$ cat src/rtl/fetch_unit_if.sv
// Instruction-memory request/acknowledge bus between the fetch stage and imem.
// Latency: none, this is wiring only. The bus carries no combinational paths of its own.
// Backpressure: imem stretches a request by withholding imem_ack, and the fetch side holds imem_addr until then.
//
// Ports (modport master = fetch side, modport slave = memory side):
//   imem_req    fetch -> mem  a request is active this cycle
//   imem_addr   fetch -> mem  request address, stable while imem_req & ~imem_ack
//   imem_ack    mem -> fetch  imem_rdata is valid for the current request
//   imem_rdata  mem -> fetch  instruction word, meaningful only with imem_ack
interface fetch_unit_if;
    logic        imem_req;
    logic [31:0] imem_addr;
    logic        imem_ack;
    logic [31:0] imem_rdata;

    modport master (
        output imem_req,
        output imem_addr,
        input  imem_ack,
        input  imem_rdata
    );

    modport slave (
        input  imem_req,
        input  imem_addr,
        output imem_ack,
        output imem_rdata
    );
endinterface

$ cat src/rtl/fetch_unit.sv
// Fetch stage: owns the PC, issues imem requests and loads the F/D latch.
// Latency: one edge from imem_ack to F/D. Back-to-back acks deliver one instruction per cycle.
// Backpressure: decode stall holds F/D. An ack taken under stall is parked in a one-entry skid buffer.
//
// Ports:
//   clock, reset_n      rising-edge clock and synchronous active-low reset
//   imem                fetch_unit_if.master: imem_req/imem_addr out, imem_ack/imem_rdata in
//   pc_next             next PC from the next-PC logic. It is sampled only on an F/D load,
//                       on a skid-buffer release, or on a flush.
//   stall               decode hazard. F/D holds unless a flush is also present.
//   flushJ, flushB      jump/JR/BEX and taken-branch redirects. flushJ | flushB has
//                       priority over stall and ack.
//   pc                  architectural fetch PC
//   fd_pc, fd_ir        F/D latch contents
//   fd_valid            F/D holds a real instruction
//   perf_fetched        (FETCH_PERF_EN only) count of F/D loads, wraps at 2^32
//   perf_bubbles        (FETCH_PERF_EN only) count of bubble cycles, wraps at 2^32
//
// Optional feature macro: FETCH_PERF_EN adds the two performance counters.
// When the macro is undefined, the counter ports and the counters are removed.
module fetch_unit #(
    parameter logic [31:0] RESET_PC = 32'h0000_0000,
    parameter logic [31:0] NOP      = 32'h0000_0000
) (
    input  logic         clock,
    input  logic         reset_n,
    fetch_unit_if.master imem,
    input  logic [31:0]  pc_next,
    input  logic         stall,
    input  logic         flushJ,
    input  logic         flushB,
    output logic [31:0]  pc,
    output logic [31:0]  fd_pc,
    output logic [31:0]  fd_ir,
    output logic         fd_valid
`ifdef FETCH_PERF_EN
    ,
    output logic [31:0]  perf_fetched,
    output logic [31:0]  perf_bubbles
`endif
);

    // BOOT : the cycle after reset. No request is issued yet.
    // REQ  : a request for req_addr_q (== pc_q) is outstanding.
    // HOLD : an ack arrived under stall. The word sits in the skid buffer and no request is issued.
    // KILL : a redirect happened while a request was in flight. The request stays
    //        on the bus, unchanged, until its ack arrives, and its data is dropped.
    typedef enum logic [1:0] {
        S_BOOT = 2'd0,
        S_REQ  = 2'd1,
        S_HOLD = 2'd2,
        S_KILL = 2'd3
    } state_t;

    state_t      state_q;
    logic [31:0] pc_q;
    logic [31:0] req_addr_q;
    logic        req_q;
    logic [31:0] fd_pc_q;
    logic [31:0] fd_ir_q;
    logic        fd_valid_q;
    logic [31:0] buf_pc_q;
    logic [31:0] buf_ir_q;
    logic        buf_vld_q;

    // Per-cycle decode of what happens to the F/D latch at the next edge.
    logic flush;
    logic ack_in_req;
    logic ack_in_kill;
    logic load_mem;
    logic load_buf;
    logic fd_load;
    logic bubble;

    always_comb begin
        flush       = flushJ | flushB;
        // An ack is only meaningful while a request is on the bus. A late ack in
        // BOOT or HOLD (req low) is ignored.
        ack_in_req  = (state_q == S_REQ)  & imem.imem_ack;
        ack_in_kill = (state_q == S_KILL) & imem.imem_ack;
        load_mem    = ack_in_req & ~flush & ~stall;
        load_buf    = (state_q == S_HOLD) & buf_vld_q & ~flush & ~stall;
        fd_load     = load_mem | load_buf;
        // A flush always bubbles F/D, even under stall. Otherwise stall freezes F/D.
        bubble      = ~fd_load & (flush | ~stall);
    end

    always_ff @(posedge clock) begin
        if (!reset_n) begin
            state_q    <= S_BOOT;
            pc_q       <= RESET_PC;
            req_addr_q <= RESET_PC;
            req_q      <= 1'b0;
            fd_pc_q    <= 32'h0000_0000;
            fd_ir_q    <= NOP;
            fd_valid_q <= 1'b0;
            buf_pc_q   <= 32'h0000_0000;
            buf_ir_q   <= NOP;
            buf_vld_q  <= 1'b0;
        end else begin
            // F/D latch
            if (load_mem) begin
                fd_pc_q    <= pc_q;
                fd_ir_q    <= imem.imem_rdata;
                fd_valid_q <= 1'b1;
            end else if (load_buf) begin
                fd_pc_q    <= buf_pc_q;
                fd_ir_q    <= buf_ir_q;
                fd_valid_q <= 1'b1;
            end else if (bubble) begin
                fd_ir_q    <= NOP;
                fd_valid_q <= 1'b0;
            end

            // PC / request sequencing
            case (state_q)
                S_BOOT: begin
                    state_q <= S_REQ;
                    req_q   <= 1'b1;
                    if (flush) begin
                        // Nothing is in flight yet, so redirect the first request directly.
                        pc_q       <= pc_next;
                        req_addr_q <= pc_next;
                    end else begin
                        req_addr_q <= pc_q;
                    end
                end

                S_REQ: begin
                    if (flush) begin
                        pc_q <= pc_next;
                        if (imem.imem_ack) begin
                            // The old request completes this cycle, so the
                            // redirected one can go out immediately.
                            req_addr_q <= pc_next;
                        end else begin
                            // The old address must stay on the bus until its ack arrives.
                            state_q <= S_KILL;
                        end
                    end else if (imem.imem_ack) begin
                        if (stall) begin
                            buf_pc_q  <= pc_q;
                            buf_ir_q  <= imem.imem_rdata;
                            buf_vld_q <= 1'b1;
                            req_q     <= 1'b0;
                            state_q   <= S_HOLD;
                        end else begin
                            pc_q       <= pc_next;
                            req_addr_q <= pc_next;
                        end
                    end
                end

                S_HOLD: begin
                    if (flush || !stall) begin
                        // On a flush the buffered word is discarded. On a release it
                        // moves into F/D through load_buf. Either way fetch resumes at pc_next.
                        buf_vld_q  <= 1'b0;
                        pc_q       <= pc_next;
                        req_addr_q <= pc_next;
                        req_q      <= 1'b1;
                        state_q    <= S_REQ;
                    end
                end

                S_KILL: begin
                    if (flush) begin
                        pc_q <= pc_next;
                        if (imem.imem_ack) begin
                            req_addr_q <= pc_next;
                            state_q    <= S_REQ;
                        end
                    end else if (imem.imem_ack) begin
                        // The stale word is dropped. pc already holds the redirect target.
                        req_addr_q <= pc_q;
                        state_q    <= S_REQ;
                    end
                end

                default: begin
                    state_q <= S_BOOT;
                    req_q   <= 1'b0;
                end
            endcase
        end
    end

`ifdef FETCH_PERF_EN
    logic [31:0] perf_fetched_q;
    logic [31:0] perf_bubbles_q;

    always_ff @(posedge clock) begin
        if (!reset_n) begin
            perf_fetched_q <= 32'h0000_0000;
            perf_bubbles_q <= 32'h0000_0000;
        end else begin
            if (fd_load) begin
                perf_fetched_q <= perf_fetched_q + 32'd1;
            end
            if (bubble) begin
                perf_bubbles_q <= perf_bubbles_q + 32'd1;
            end
        end
    end

    assign perf_fetched = perf_fetched_q;
    assign perf_bubbles = perf_bubbles_q;
`endif

    // Unused-state check: ack_in_kill is kept for readability of the KILL decode only.
    logic unused_ok;
    assign unused_ok = ack_in_kill & ack_in_req;

    assign imem.imem_req  = req_q;
    assign imem.imem_addr = req_addr_q;
    assign pc             = pc_q;
    assign fd_pc          = fd_pc_q;
    assign fd_ir          = fd_ir_q;
    assign fd_valid       = fd_valid_q;

endmodule

$ cat src/flat_wrapper.sv
// flat-port wrapper written by rule: the top's interface ports become plain ports
module fetch_unit_flat 
#(
    parameter logic [31:0] RESET_PC = 32'h0000_0000,
    parameter logic [31:0] NOP      = 32'h0000_0000
)
  (clock, reset_n, pc_next, stall, flushJ, flushB, pc, fd_pc, fd_ir, fd_valid, imem_imem_req, imem_imem_addr, imem_imem_ack, imem_imem_rdata);
  fetch_unit_if imem_i ();
  input  logic clock;
  input  logic reset_n;
  input  logic [31:0] pc_next;
  input  logic stall;
  input  logic flushJ;
  input  logic flushB;
  output logic [31:0] pc;
  output logic [31:0] fd_pc;
  output logic [31:0] fd_ir;
  output logic fd_valid;
  output wire logic [$bits(imem_i.imem_req)-1:0] imem_imem_req;
  output wire logic [$bits(imem_i.imem_addr)-1:0] imem_imem_addr;
  input wire logic [$bits(imem_i.imem_ack)-1:0] imem_imem_ack;
  input wire logic [$bits(imem_i.imem_rdata)-1:0] imem_imem_rdata;
  assign imem_imem_req = imem_i.imem_req;
  assign imem_imem_addr = imem_i.imem_addr;
  assign imem_i.imem_ack = imem_imem_ack;
  assign imem_i.imem_rdata = imem_imem_rdata;
  fetch_unit #(.RESET_PC(RESET_PC), .NOP(NOP)) u_core (.clock(clock), .reset_n(reset_n), .imem(imem_i), .pc_next(pc_next), .stall(stall), .flushJ(flushJ), .flushB(flushB), .pc(pc), .fd_pc(fd_pc), .fd_ir(fd_ir), .fd_valid(fd_valid));
endmodule
$ cat config.mk
export PLATFORM = ihp-sg13g2
export DESIGN_NAME = fetch_unit_flat
export DESIGN_NICKNAME = d
export VERILOG_FILES = /design/src/rtl/fetch_unit_if.sv /design/src/rtl/fetch_unit.sv /design/src/flat_wrapper.sv
export SDC_FILE = /design/constraint.sdc
export NUM_CORES = 1
export LEC_CHECK = 0
export ABC_AREA = 1
export ABC_CLOCK_PERIOD_IN_PS = 1900
export BUFFER_PORTS_ARGS = -buffer_cell sg13g2_buf_2
export CORE_MARGIN = 24
export CORE_UTILIZATION = 29
export DETAILED_ROUTE_END_ITERATION = 10
export MAX_ROUTING_LAYER = Metal4
export SKIP_CTS_REPAIR_TIMING = 1
export SYNTH_ARGS = -nofsm -noshare
export SYNTH_HDL_FRONTEND = slang
export SYNTH_SLANG_ARGS = --single-unit
$ cat constraint.sdc
create_clock -name clock -period 1.9 [get_ports clock]
set_clock_uncertainty 0.2 [all_clocks]
set_input_delay 0.38 -clock clock [delete_from_list [all_inputs] [get_ports clock]]
set_output_delay 0.38 -clock clock [all_outputs]
set_load 0.02 [all_outputs]
==> results of run 1 <==
[through the flow]
| step | instance area (sq um) | hold WS, ps | setup WS [ps] | power (mW) |
|---|---|---|---|---|
| after floorplan | 21500 | 66.7 | 428 | 6.67 |
| after global placement | 23700 | 75.8 | 74.6 | 7.10 |
| after detailed placement | 23700 | 78.4 | 32.3 | 7.12 |
| after CTS | 25200 | -31.6 | 306 | 11.0 |
| after global routing | 25600 | 1.18 | 163 | 11.3 |
| final | 25600 | 30.7 | 313 | 10.9 |
[flip-flops by register name (all words and copies together), names as in the netlist]
signal	count
u_core.fd_valid	1
u_core.buf_pc_q	32
u_core.fd_pc	32
u_core.imem.imem_req	1
u_core.imem.imem_addr	32
u_core.fd_ir	32
u_core.state_q	2
u_core.pc	32
u_core.buf_ir_q	32
u_core.buf_vld_q	1
[per-layer routing]
metal,GRT usage,share of wire,vias to the layer above
Metal5,-,0,-
Metal4,0,0.021,0
Metal3,0.120,0.48,172
Metal2,0.153,0.50,4862
Metal1,-,-,5741
[worst max-delay path by stage]
stage,depth (start not counted),to,slack (ps),from
floorplan,10,u_core.fd_pc[15],430,flushJ
global placement,9,u_core.fd_ir[27],70,flushJ
detailed placement,9,u_core.fd_ir[30],30,flushJ
CTS,9,u_core.fd_pc[22],310,u_core.state_q[0]
global route,9,u_core.fd_pc[22],160,u_core.state_q[0]
finish,9,u_core.fd_pc[22],310,u_core.state_q[0]
[cells by family after synthesis]
logic type             Yosys count  share of synthesized area
and+or+nand+nor                583                      0.222
other                            1                   0.000361
AOI/OAI and AO/OA              421                      0.201
DFF                            197                      0.481
buffers and inverters          250                     0.0961
[cell usage after synthesis (2+ instances only)]
library cell	instances
nand3_1	35
o21ai_1	160
inv_1	135
nand2_1	342
nor2_1	161
dfrbpq_1	197
nor2b_1	2
nand2_2	36
inv_8	2
buf_4	3
nor2_2	2
a21oi_2	30
buf_8	9
buf_16	3
a21oi_1	199
inv_4	2
buf_1	68
buf_2	27
a22oi_1	32
[final cells by class]
| type | instances | area, sq um |
|---|---|---|
| Clock inverter | 5 | 27.2 |
| Sequential cell | 197 | 9650 |
| Fill cell | 4373 | 42000 |
| Tie cell | 197 | 1430 |
| Inverter | 140 | 800 |
| Clock buffer | 49 | 1500 |
| Timing Repair Buffer | 407 | 3730 |
| Multi-Input combinational cell | 1004 | 8490 |
[report_power, final]
group	internal, mW	switching [mW]	total, mW
clock network	2.51	1.33	3.84
registers	5.86	0.153	6.01
logic	0.393	0.696	1.09
total	8.76	2.17	10.9
[critical path, stage by stage, from the launching register on]
cell      delay [ps]
dfrbpq_1         250
inv_4             60
nand2_2           80
nor2_1            80
nand2_1          110
buf_1            110
buf_1            170
buf_1            180
o21ai_1          130
a21oi_1           90
==> impl_metrics.csv, run 1 <==
group,metric,value,unit
setup_path,crit_arrival,1640,ps
route,routedWlPerCell,25.3,um
route,viasPerCell,5.39,
die,core-area,67600,sq um
logic_synthesis,seq_area_frac_synth,0.481,
die,std_cell_rows,68,
clock_tree,cts_tree,"done",
timing,slew-limit-headroom,0.826,
route,metal4_length,1060,um
route,drtIter0Drc,565,
layout,final_cells,1999,
clock_tree,clock_latency,380,ps
logic_synthesis,synthFlopType,"dfrbpq_1",
die,die_h,311,um
clock_tree,clock-sinks,197,
layout,antenna_cells,0,
clock_tree,cts_buffers,49,
timing,final.min_clock_period,1590,ps
timing,fmax,630,MHz
logic_synthesis,yosys_register_bits,197,
power,power.leakage,2750,nW
setup_path,crit_required,1950,ps
die,taps,0,
timing,slew_viol_final,0,
clock_tree,htreeDepth,5,
setup_path,reg2reg_from,"u_core.state_q[0]",
grt,grt_max_degree,17,
layout,layout-drive-gt1-share,0.182,
setup_path,start_kind,"flop",
timing,hold_violations,0,
timing,rsz0062_at_grt,"no",
hold_path,holdPathStages,3,
timing,drv_fanout,1,
layout,layout.nets,2066,
route,postRouteAntennaNets,0,
clock_tree,clk_pin_slew,30,ps
grt,grt_use_total,0.0933,
hold_path,holdPathEnd,"u_core.buf_ir_q[6]",
run_status,violations,"max-fanout violations",
logic_synthesis,yosysTopAreaCellShare,0.481,
power,peakVddDrop,0.00581,V
logic_synthesis,synth_area,20100,sq um
clock_tree,root_buffer,"buf_8",
timing,setup_viol,0,
hold_path,hp-class,"input pin to flop",
logic_synthesis,synth_cell_types,26,
setup_path,r2r_slack,310,ps
grt,grt_overflow,0,
run,cap_violations,0,
logic_synthesis,synthTopCellsByArea,"dfrbpq_1 48%, nand2_1 12%, a21oi_1 9.0%, o21ai_1 7.2%, nor2_1 5.8%",
grt,antenna_found_initial,0,
setup_path,end_kind,"flop",
logic_synthesis,synth_cells,1452,
hold_path,hold_path.startpoint,"imem_imem_rdata[6]",
layout,fin_util,0.379,
die,initial_core_util,0.297,
power,p_per_area,427,nW/um^2
timing,tns,0,ps
route,wirelength,50500,um
layout,mostFrequentLayoutCell,"nand2_1",
place,portBuffers,199,
die,fp.dieW,311,um
grt,grt_pass1_vias,11300,
place,place_hpwl,41700,um
route,routedLengthmetal2,25200,um
setup_path,rr_worst_depth,9,
route,drcViolationCount,0,
timing,worstMarginPinSlew,435,ps
place,dp.cells,1920,
grt,grt_pass1_wl,76800,um
layout,syn2layout_area_growth,27.6,%
layout,final_cell_mix,"342 x nand2_1, 231 x buf_2, 199 x a21oi_1",
route,vias,10800,
die,die_area,96800,sq um
logic_synthesis,ys_warn_count,1,
run_status,status,"complete, but fails checks",
logic_synthesis,syn-mean-instance-area,13.8,sq um
place,globalplace.congestion,0.685,
timing,finalCritPeriodShare,0.835,
setup_path,critPathMaxFanout,8,
clock_tree,clock_path_buffers,3,
logic_synthesis,yosysTopAreaCell,"dfrbpq_1",
route,firstDrtPassIters,5,
setup_path,timing.rr.end,"u_core.fd_pc[22]",
setup_path,critPathKind,"flop to flop",
route,wl_metal3,24200,um
die,io_pins,200,
(Power assumes the default switching activity.)
==> inputs of run 2 (changes only) <==
--- a/config.mk
+++ b/config.mk
@@ -6,7 +6,7 @@
 export NUM_CORES = 1
 export LEC_CHECK = 0
 export ABC_AREA = 1
-export ABC_CLOCK_PERIOD_IN_PS = 1900
+export ABC_CLOCK_PERIOD_IN_PS = 1350
 export BUFFER_PORTS_ARGS = -buffer_cell sg13g2_buf_2
 export CORE_MARGIN = 24
 export CORE_UTILIZATION = 29
==> constraint.sdc (replaced) <==
create_clock -name clock -period 1.35 [get_ports clock]
set_clock_uncertainty 0.2 [all_clocks]
set_input_delay 0.27 -clock clock [delete_from_list [all_inputs] [get_ports clock]]
set_output_delay 0.27 -clock clock [all_outputs]
set_load 0.02 [all_outputs]
==> impl_metrics.csv, run 2 (synthesis results as in run 1) <==
group,metric,value,unit
route,firstDrtPassIters,5,
power,peakVddDrop,0.0110,V
route,drtIter0Drc,561,
grt,grt_overflow,0,
layout,multiInputGateArea,8560,sq um
route,wl_metal3,24600,um
layout,final_cell_mix,"334 x nand2_1, 242 x buf_2, 197 x tiehi",
place,globalplace.congestion,0.690,
die,die_area,96800,sq um
timing,rsz0062_at_grt,"yes",
route,vias,11200,
route,viasPerCell,5.28,
route,drcViolationCount,0,
die,taps,0,
power,power.share.clock,0.341,
power,power.leakage,2640,nW
clock_tree,clk_pin_slew,30,ps
layout,fillers,4225,
timing,finalCritPeriodShare,1.00,
timing,setup_viol,1,
run_status,status,"complete, but fails checks",
layout,fin_util,0.420,
setup_path,start_kind,"flop",
die,io_pins,200,
clock_tree,clock_latency,390,ps
grt,antenna_found_initial,0,
place,portBuffers,199,
route,routedWlPerCell,25.1,um
die,std_cell_rows,68,
timing,drv_fanout,1,
place,place_hpwl,42600,um
power,p_per_area,556,nW/um^2
clock_tree,htreeDepth,5,
place,dp_slack,-337,ps
power,p_int,12.7,mW
route,routedLengthmetal2,27400,um
layout,regArea,9680,sq um
timing,final.min_clock_period,1350,ps
die,die_h,311,um
run,cap_violations,0,
layout,syn2layout_area_growth,41.4,%
timing,worstMarginPinSlew,220,ps
setup_path,end_kind,"flop",
clock_tree,root_buffer,"buf_8",
layout,antenna_cells,0,
timing,hold_violations,0,
timing,slew_viol_final,0,
power,p_sw,3.14,mW
die,fp.dieW,311,um
grt,grt_pass1_vias,11200,
clock_tree,clock-sinks,197,
grt,use_metal2,0.163,
timing,fmax,739,MHz
setup_path,critPathKind,"flop to flop",
layout,layout-drive-gt1-share,0.234,
grt,top_usage_layer,"Metal2",
power,comb_power_share,0.124,
route,wirelength,53400,um
hold_path,hp-class,"input pin to flop",
grt,use_metal4,0.000871,
clock_tree,clock_path_buffers,3,
grt,grt_max_degree,17,
grt,grt_pass1_wl,78200,um
die,initial_core_util,0.297,
timing,slew-limit-headroom,0.912,
layout,layout.nets,2194,
run_status,violations,"max-fanout violations, negative setup slack",
power,power_frac_seq,0.536,
die,core-area,67600,sq um
route,postRouteAntennaNets,0,
clock_tree,cts_tree,"done",
setup_path,critPathMaxFanout,8,
timing,finalWorstSetupSlack,-3.59,ps
power,swShare,0.199,
clock_tree,cts_buffers,49,
route,metal4_length,1430,um
setup_path,crit_arrival,1410,ps
setup_path,crit_required,1410,ps
grt,grt_use_total,0.0961,
grt,grt_util_metal3,0.119,
layout,mostFrequentLayoutCell,"nand2_1",
[run 2: power groups by stage]
stage	Clock [mW]	Sequential (mW)	Combinational (mW)
final	5.38	8.46	1.95
after global routing	5.73	8.49	2.14
after CTS	5.48	8.45	1.75
after detailed placement	0	8.52	1.74
after global placement	0	8.52	1.71
after floorplan	0	8.55	0.854
[run 2: worst max-delay path, stage by stage, from the launching register on]
cell      delay [ps]
dfrbpq_2         240
inv_8             40
nand2_2           40
nand2_2           70
nand2_2           50
nand2_2          100
inv_8             40
nand2_2           80
buf_8            120
inv_16            50
buf_16            80
nand2_2           60
a21oi_2           80
[run 2: area by class of cell]
cell class / count / area share
flip-flops and latches: 197 / 0.341
multi-input cells: 1004 / 0.301
repair buffers: 535 / 0.224
clock buffers: 49 / 0.0530
tie cells: 197 / 0.0503
inverters: 140 / 0.0293
clock inverters: 5 / 0.000958
[run 2: path summary, 6_finish.rpt]
path                       startpoint                        to  slack [ps]  cells after the start
hold / removal                  stall         u_core.state_q[1]          50                      5
setup / recovery    u_core.state_q[0]  u_core.imem.imem_addr[7]          -4                     12
setup reg to reg    u_core.state_q[0]  u_core.imem.imem_addr[7]          -4                     12
hold reg to reg   u_core.buf_pc_q[31]       u_core.buf_pc_q[31]          80                      2
[run 2: per-layer routing]
| metal | share of wire | up-vias |
|---|---|---|
| Metal1 | - | 5997 |
| Metal2 | 0.51 | 5011 |
| Metal3 | 0.46 | 212 |
| Metal4 | 0.027 | 0 |
| Metal5 | 0 | - |
[run 2: stage by stage]
stage	power (mW)	hold WS, ps	setup TNS [ps]	instance area [sq um]	instances
2_1_floorplan	9.41	66.7	-415	21500	1648
3_3_place_gp	10.2	75.8	-35610	25300	1999
3_5_place_dp	10.3	79.1	-39110	25300	2003
4_1_cts	15.7	-146	-10870	26900	2057
5_1_grt	16.4	45.6	-1670	28400	2127
6_report	15.8	49.5	-3.59	28400	2127
==> inputs of run 3 (changes only) <==
--- a/config.mk
+++ b/config.mk
@@ -12,7 +12,6 @@
 export CORE_UTILIZATION = 29
 export DETAILED_ROUTE_END_ITERATION = 10
 export MAX_ROUTING_LAYER = Metal4
-export SKIP_CTS_REPAIR_TIMING = 1
 export SYNTH_ARGS = -nofsm -noshare
 export SYNTH_HDL_FRONTEND = slang
 export SYNTH_SLANG_ARGS = --single-unit
==> constraint.sdc (replaced) <==
create_clock -name clock -period 1.35 [get_ports clock]
set_clock_uncertainty 0.2 [all_clocks]
set_input_delay 0 -clock clock [delete_from_list [all_inputs] [get_ports clock]]
set_output_delay 0 -clock clock [all_outputs]
set_load 0.02 [all_outputs]
==> impl_metrics.csv, run 3 (synthesis results as in run 1) <==
group,metric,value,unit
run_status,status,"complete, but fails checks",
run_status,violations,"negative hold slack, max-fanout violations, negative setup slack",
die,initial_core_util,0.297,
setup_path,end_kind,"flop",
die,die_h,311,um
route,postRouteAntennaNets,0,
setup_path,worst-path-buf-inv,4,
layout,antenna_cells,0,
route,wirelength,53900,um
timing,final.min_clock_period,1350,ps
die,taps,0,
die,io_pins,200,
timing,finalWorstSetupSlack,-0.594,ps
layout,syn2layout_area_growth,41.6,%
timing,slew_viol_final,0,
clock_tree,clock_path_buffers,3,
timing,slew-limit-headroom,0.904,
die,fp.dieW,311,um
route,drcViolationCount,0,
timing,setup_viol,1,
clock_tree,cts_buffers,49,
layout,final_cell_mix,"336 x nand2_1, 232 x buf_2, 199 x a21oi_1",
setup_path,critPathMaxFanout,8,
setup_path,slowest_delay,230,ps
route,vias,11300,
clock_tree,clock-sinks,197,
clock_tree,clk_pin_slew,30,ps
grt,antenna_found_initial,0,
timing,tns,-0.594,ps
die,std_cell_rows,68,
setup_path,crit_arrival,1410,ps
grt,grt_max_degree,17,
place,globalplace.congestion,0.689,
layout,mostFrequentLayoutCell,"nand2_1",
timing,drv_fanout,1,
layout,layout-drive-gt1-share,0.207,
timing,rsz0062_at_grt,"yes",
timing,worstMarginPinSlew,240,ps
timing,holdWs,-15.4,ps
grt,grt_pass1_vias,11700,
layout,layout.nets,2210,
power,peakVddDrop,0.0155,V
grt,grt_pass1_wl,80700,um
setup_path,path_cells,"inv_8 -> nand2_2 -> buf_1 -> nand2_1 -> buf_4 -> buf_8 -> nand2_1 -> nand3_1 -> nand2_2 -> a21oi_2",
timing,finalCritPeriodShare,1.00,
place,portBuffers,199,
clock_tree,clock_latency,380,ps
hold_path,hp-class,"input pin to flop",
place,place_hpwl,42400,um
timing,hold_violations,6,
setup_path,start_kind,"flop",
grt,grt_use_total,0.0984,
route,firstDrtPassIters,5,
timing,fmax,740,MHz
setup_path,crit_family,"simple AND/OR/NAND/NOR gates",
power,p_per_area,555,nW/um^2
setup_path,crit_required,1410,ps
setup_path,critPathKind,"flop to flop",
route,drtIter0Drc,479,
clock_tree,cts_tree,"done",
run,cap_violations,0,
clock_tree,root_buffer,"buf_8",
layout,fillers,4226,
route,viasPerCell,5.25,
power,power.leakage,2630,nW
die,die_area,96800,sq um
setup_path,worst_path_max_delay_cell,"dfrbpq_2",
die,core-area,67600,sq um
route,routedWlPerCell,25.2,um
grt,grt_overflow,0,
clock_tree,htreeDepth,5,
-- run 3: changes by cell type in the layout (fill, tap and decap cells not counted), moves of 2 or more --
| cell | change |
|---|---|
| buf_2 | -10 |
| a21oi_2 | -3 |
| nand2_2 | -2 |
| buf_1 | +12 |
| dfrbpq_1 | +13 |
| a21oi_1 | +3 |
| nor2_2 | -2 |
| buf_8 | -15 |
| dfrbpq_2 | -13 |
| nand2_1 | +2 |
| buf_4 | -8 |
| nor2_1 | +2 |
| dlygate4sd3_1 | +38 |
-- run 3: final timing paths --
| path | from | to | slack, ps | depth (start not counted) |
|---|---|---|---|---|
| max | u_core.state_q[0] | u_core.imem.imem_addr[8] | -0.6 | 10 |
| min | flushB | u_core.buf_pc_q[12] | -20 | 8 |
| max reg2reg | u_core.state_q[0] | u_core.imem.imem_addr[8] | -0.6 | 10 |
| min reg2reg | u_core.buf_ir_q[0] | u_core.buf_ir_q[0] | 90 | 2 |
-- run 3: power breakdown --
group / internal (mW) / switching, mW / total (mW)
combinational: 0.854 / 1.10 / 1.95
clock: 3.53 / 1.89 / 5.42
sequential: 8.24 / 0.178 / 8.42
total: 12.6 / 3.17 / 15.8
-- run 3: worst reg2reg max path, stage delays in order, from the launching register on --
cell and delay (ps):
dfrbpq_2 230, inv_8 40, nand2_2 40, buf_1 90
nand2_1 80, buf_4 130, buf_8 100, nand2_1 40
nand3_1 150, nand2_2 70, a21oi_2 50
-- run 3: repair_timing --
| item | 4_1_cts | 5_1_grt |
|---|---|---|
| setup buffers | 3 | 5 |
| endpoints found under the setup margin | 133 | 166 |
| resized for setup | 11 | 26 |
| hold endpoints to repair | 191 | 2 |
| hold buffers | 99 | 4 |
| cloned | 0 | 0 |
| pin swaps | 2 | 5 |
-- run 3: layout make-up --
class	instances	area, sq um	share of cell area
Timing Repair Buffer	551	6470	0.227
Sequential cell	197	9650	0.339
Clock buffer	49	1500	0.0529
Multi-Input combinational cell	1004	8530	0.300
Inverter	140	829	0.0292
Clock inverter	5	27.2	0.000957
Tie cell	197	1430	0.0503
-- run 3: metal layers --
metal	global-route usage	vias up	wire, um
Metal1	-	6038	-
Metal2	0.160	5005	26600
Metal3	0.125	216	25700
Metal4	0.00375	0	1690
Metal5	-	-	0
-- run 3: metrics by stage --
stage / power [mW] / cell area (sq um) / worst slack, ps / util / std cells
after floorplan: 9.41 / 21500 / -14.5 / - / 1648
after global placement: 10.2 / 24900 / -34.1 / 0.368 / 1978
after detailed placement: 10.2 / 24900 / -191 / 0.369 / 1979
after CTS: 15.8 / 28200 / -2.50 / 0.417 / 2135
after global routing: 16.3 / 28400 / -76.9 / 0.421 / 2143
final: 15.8 / 28400 / -0.594 / 0.421 / 2143
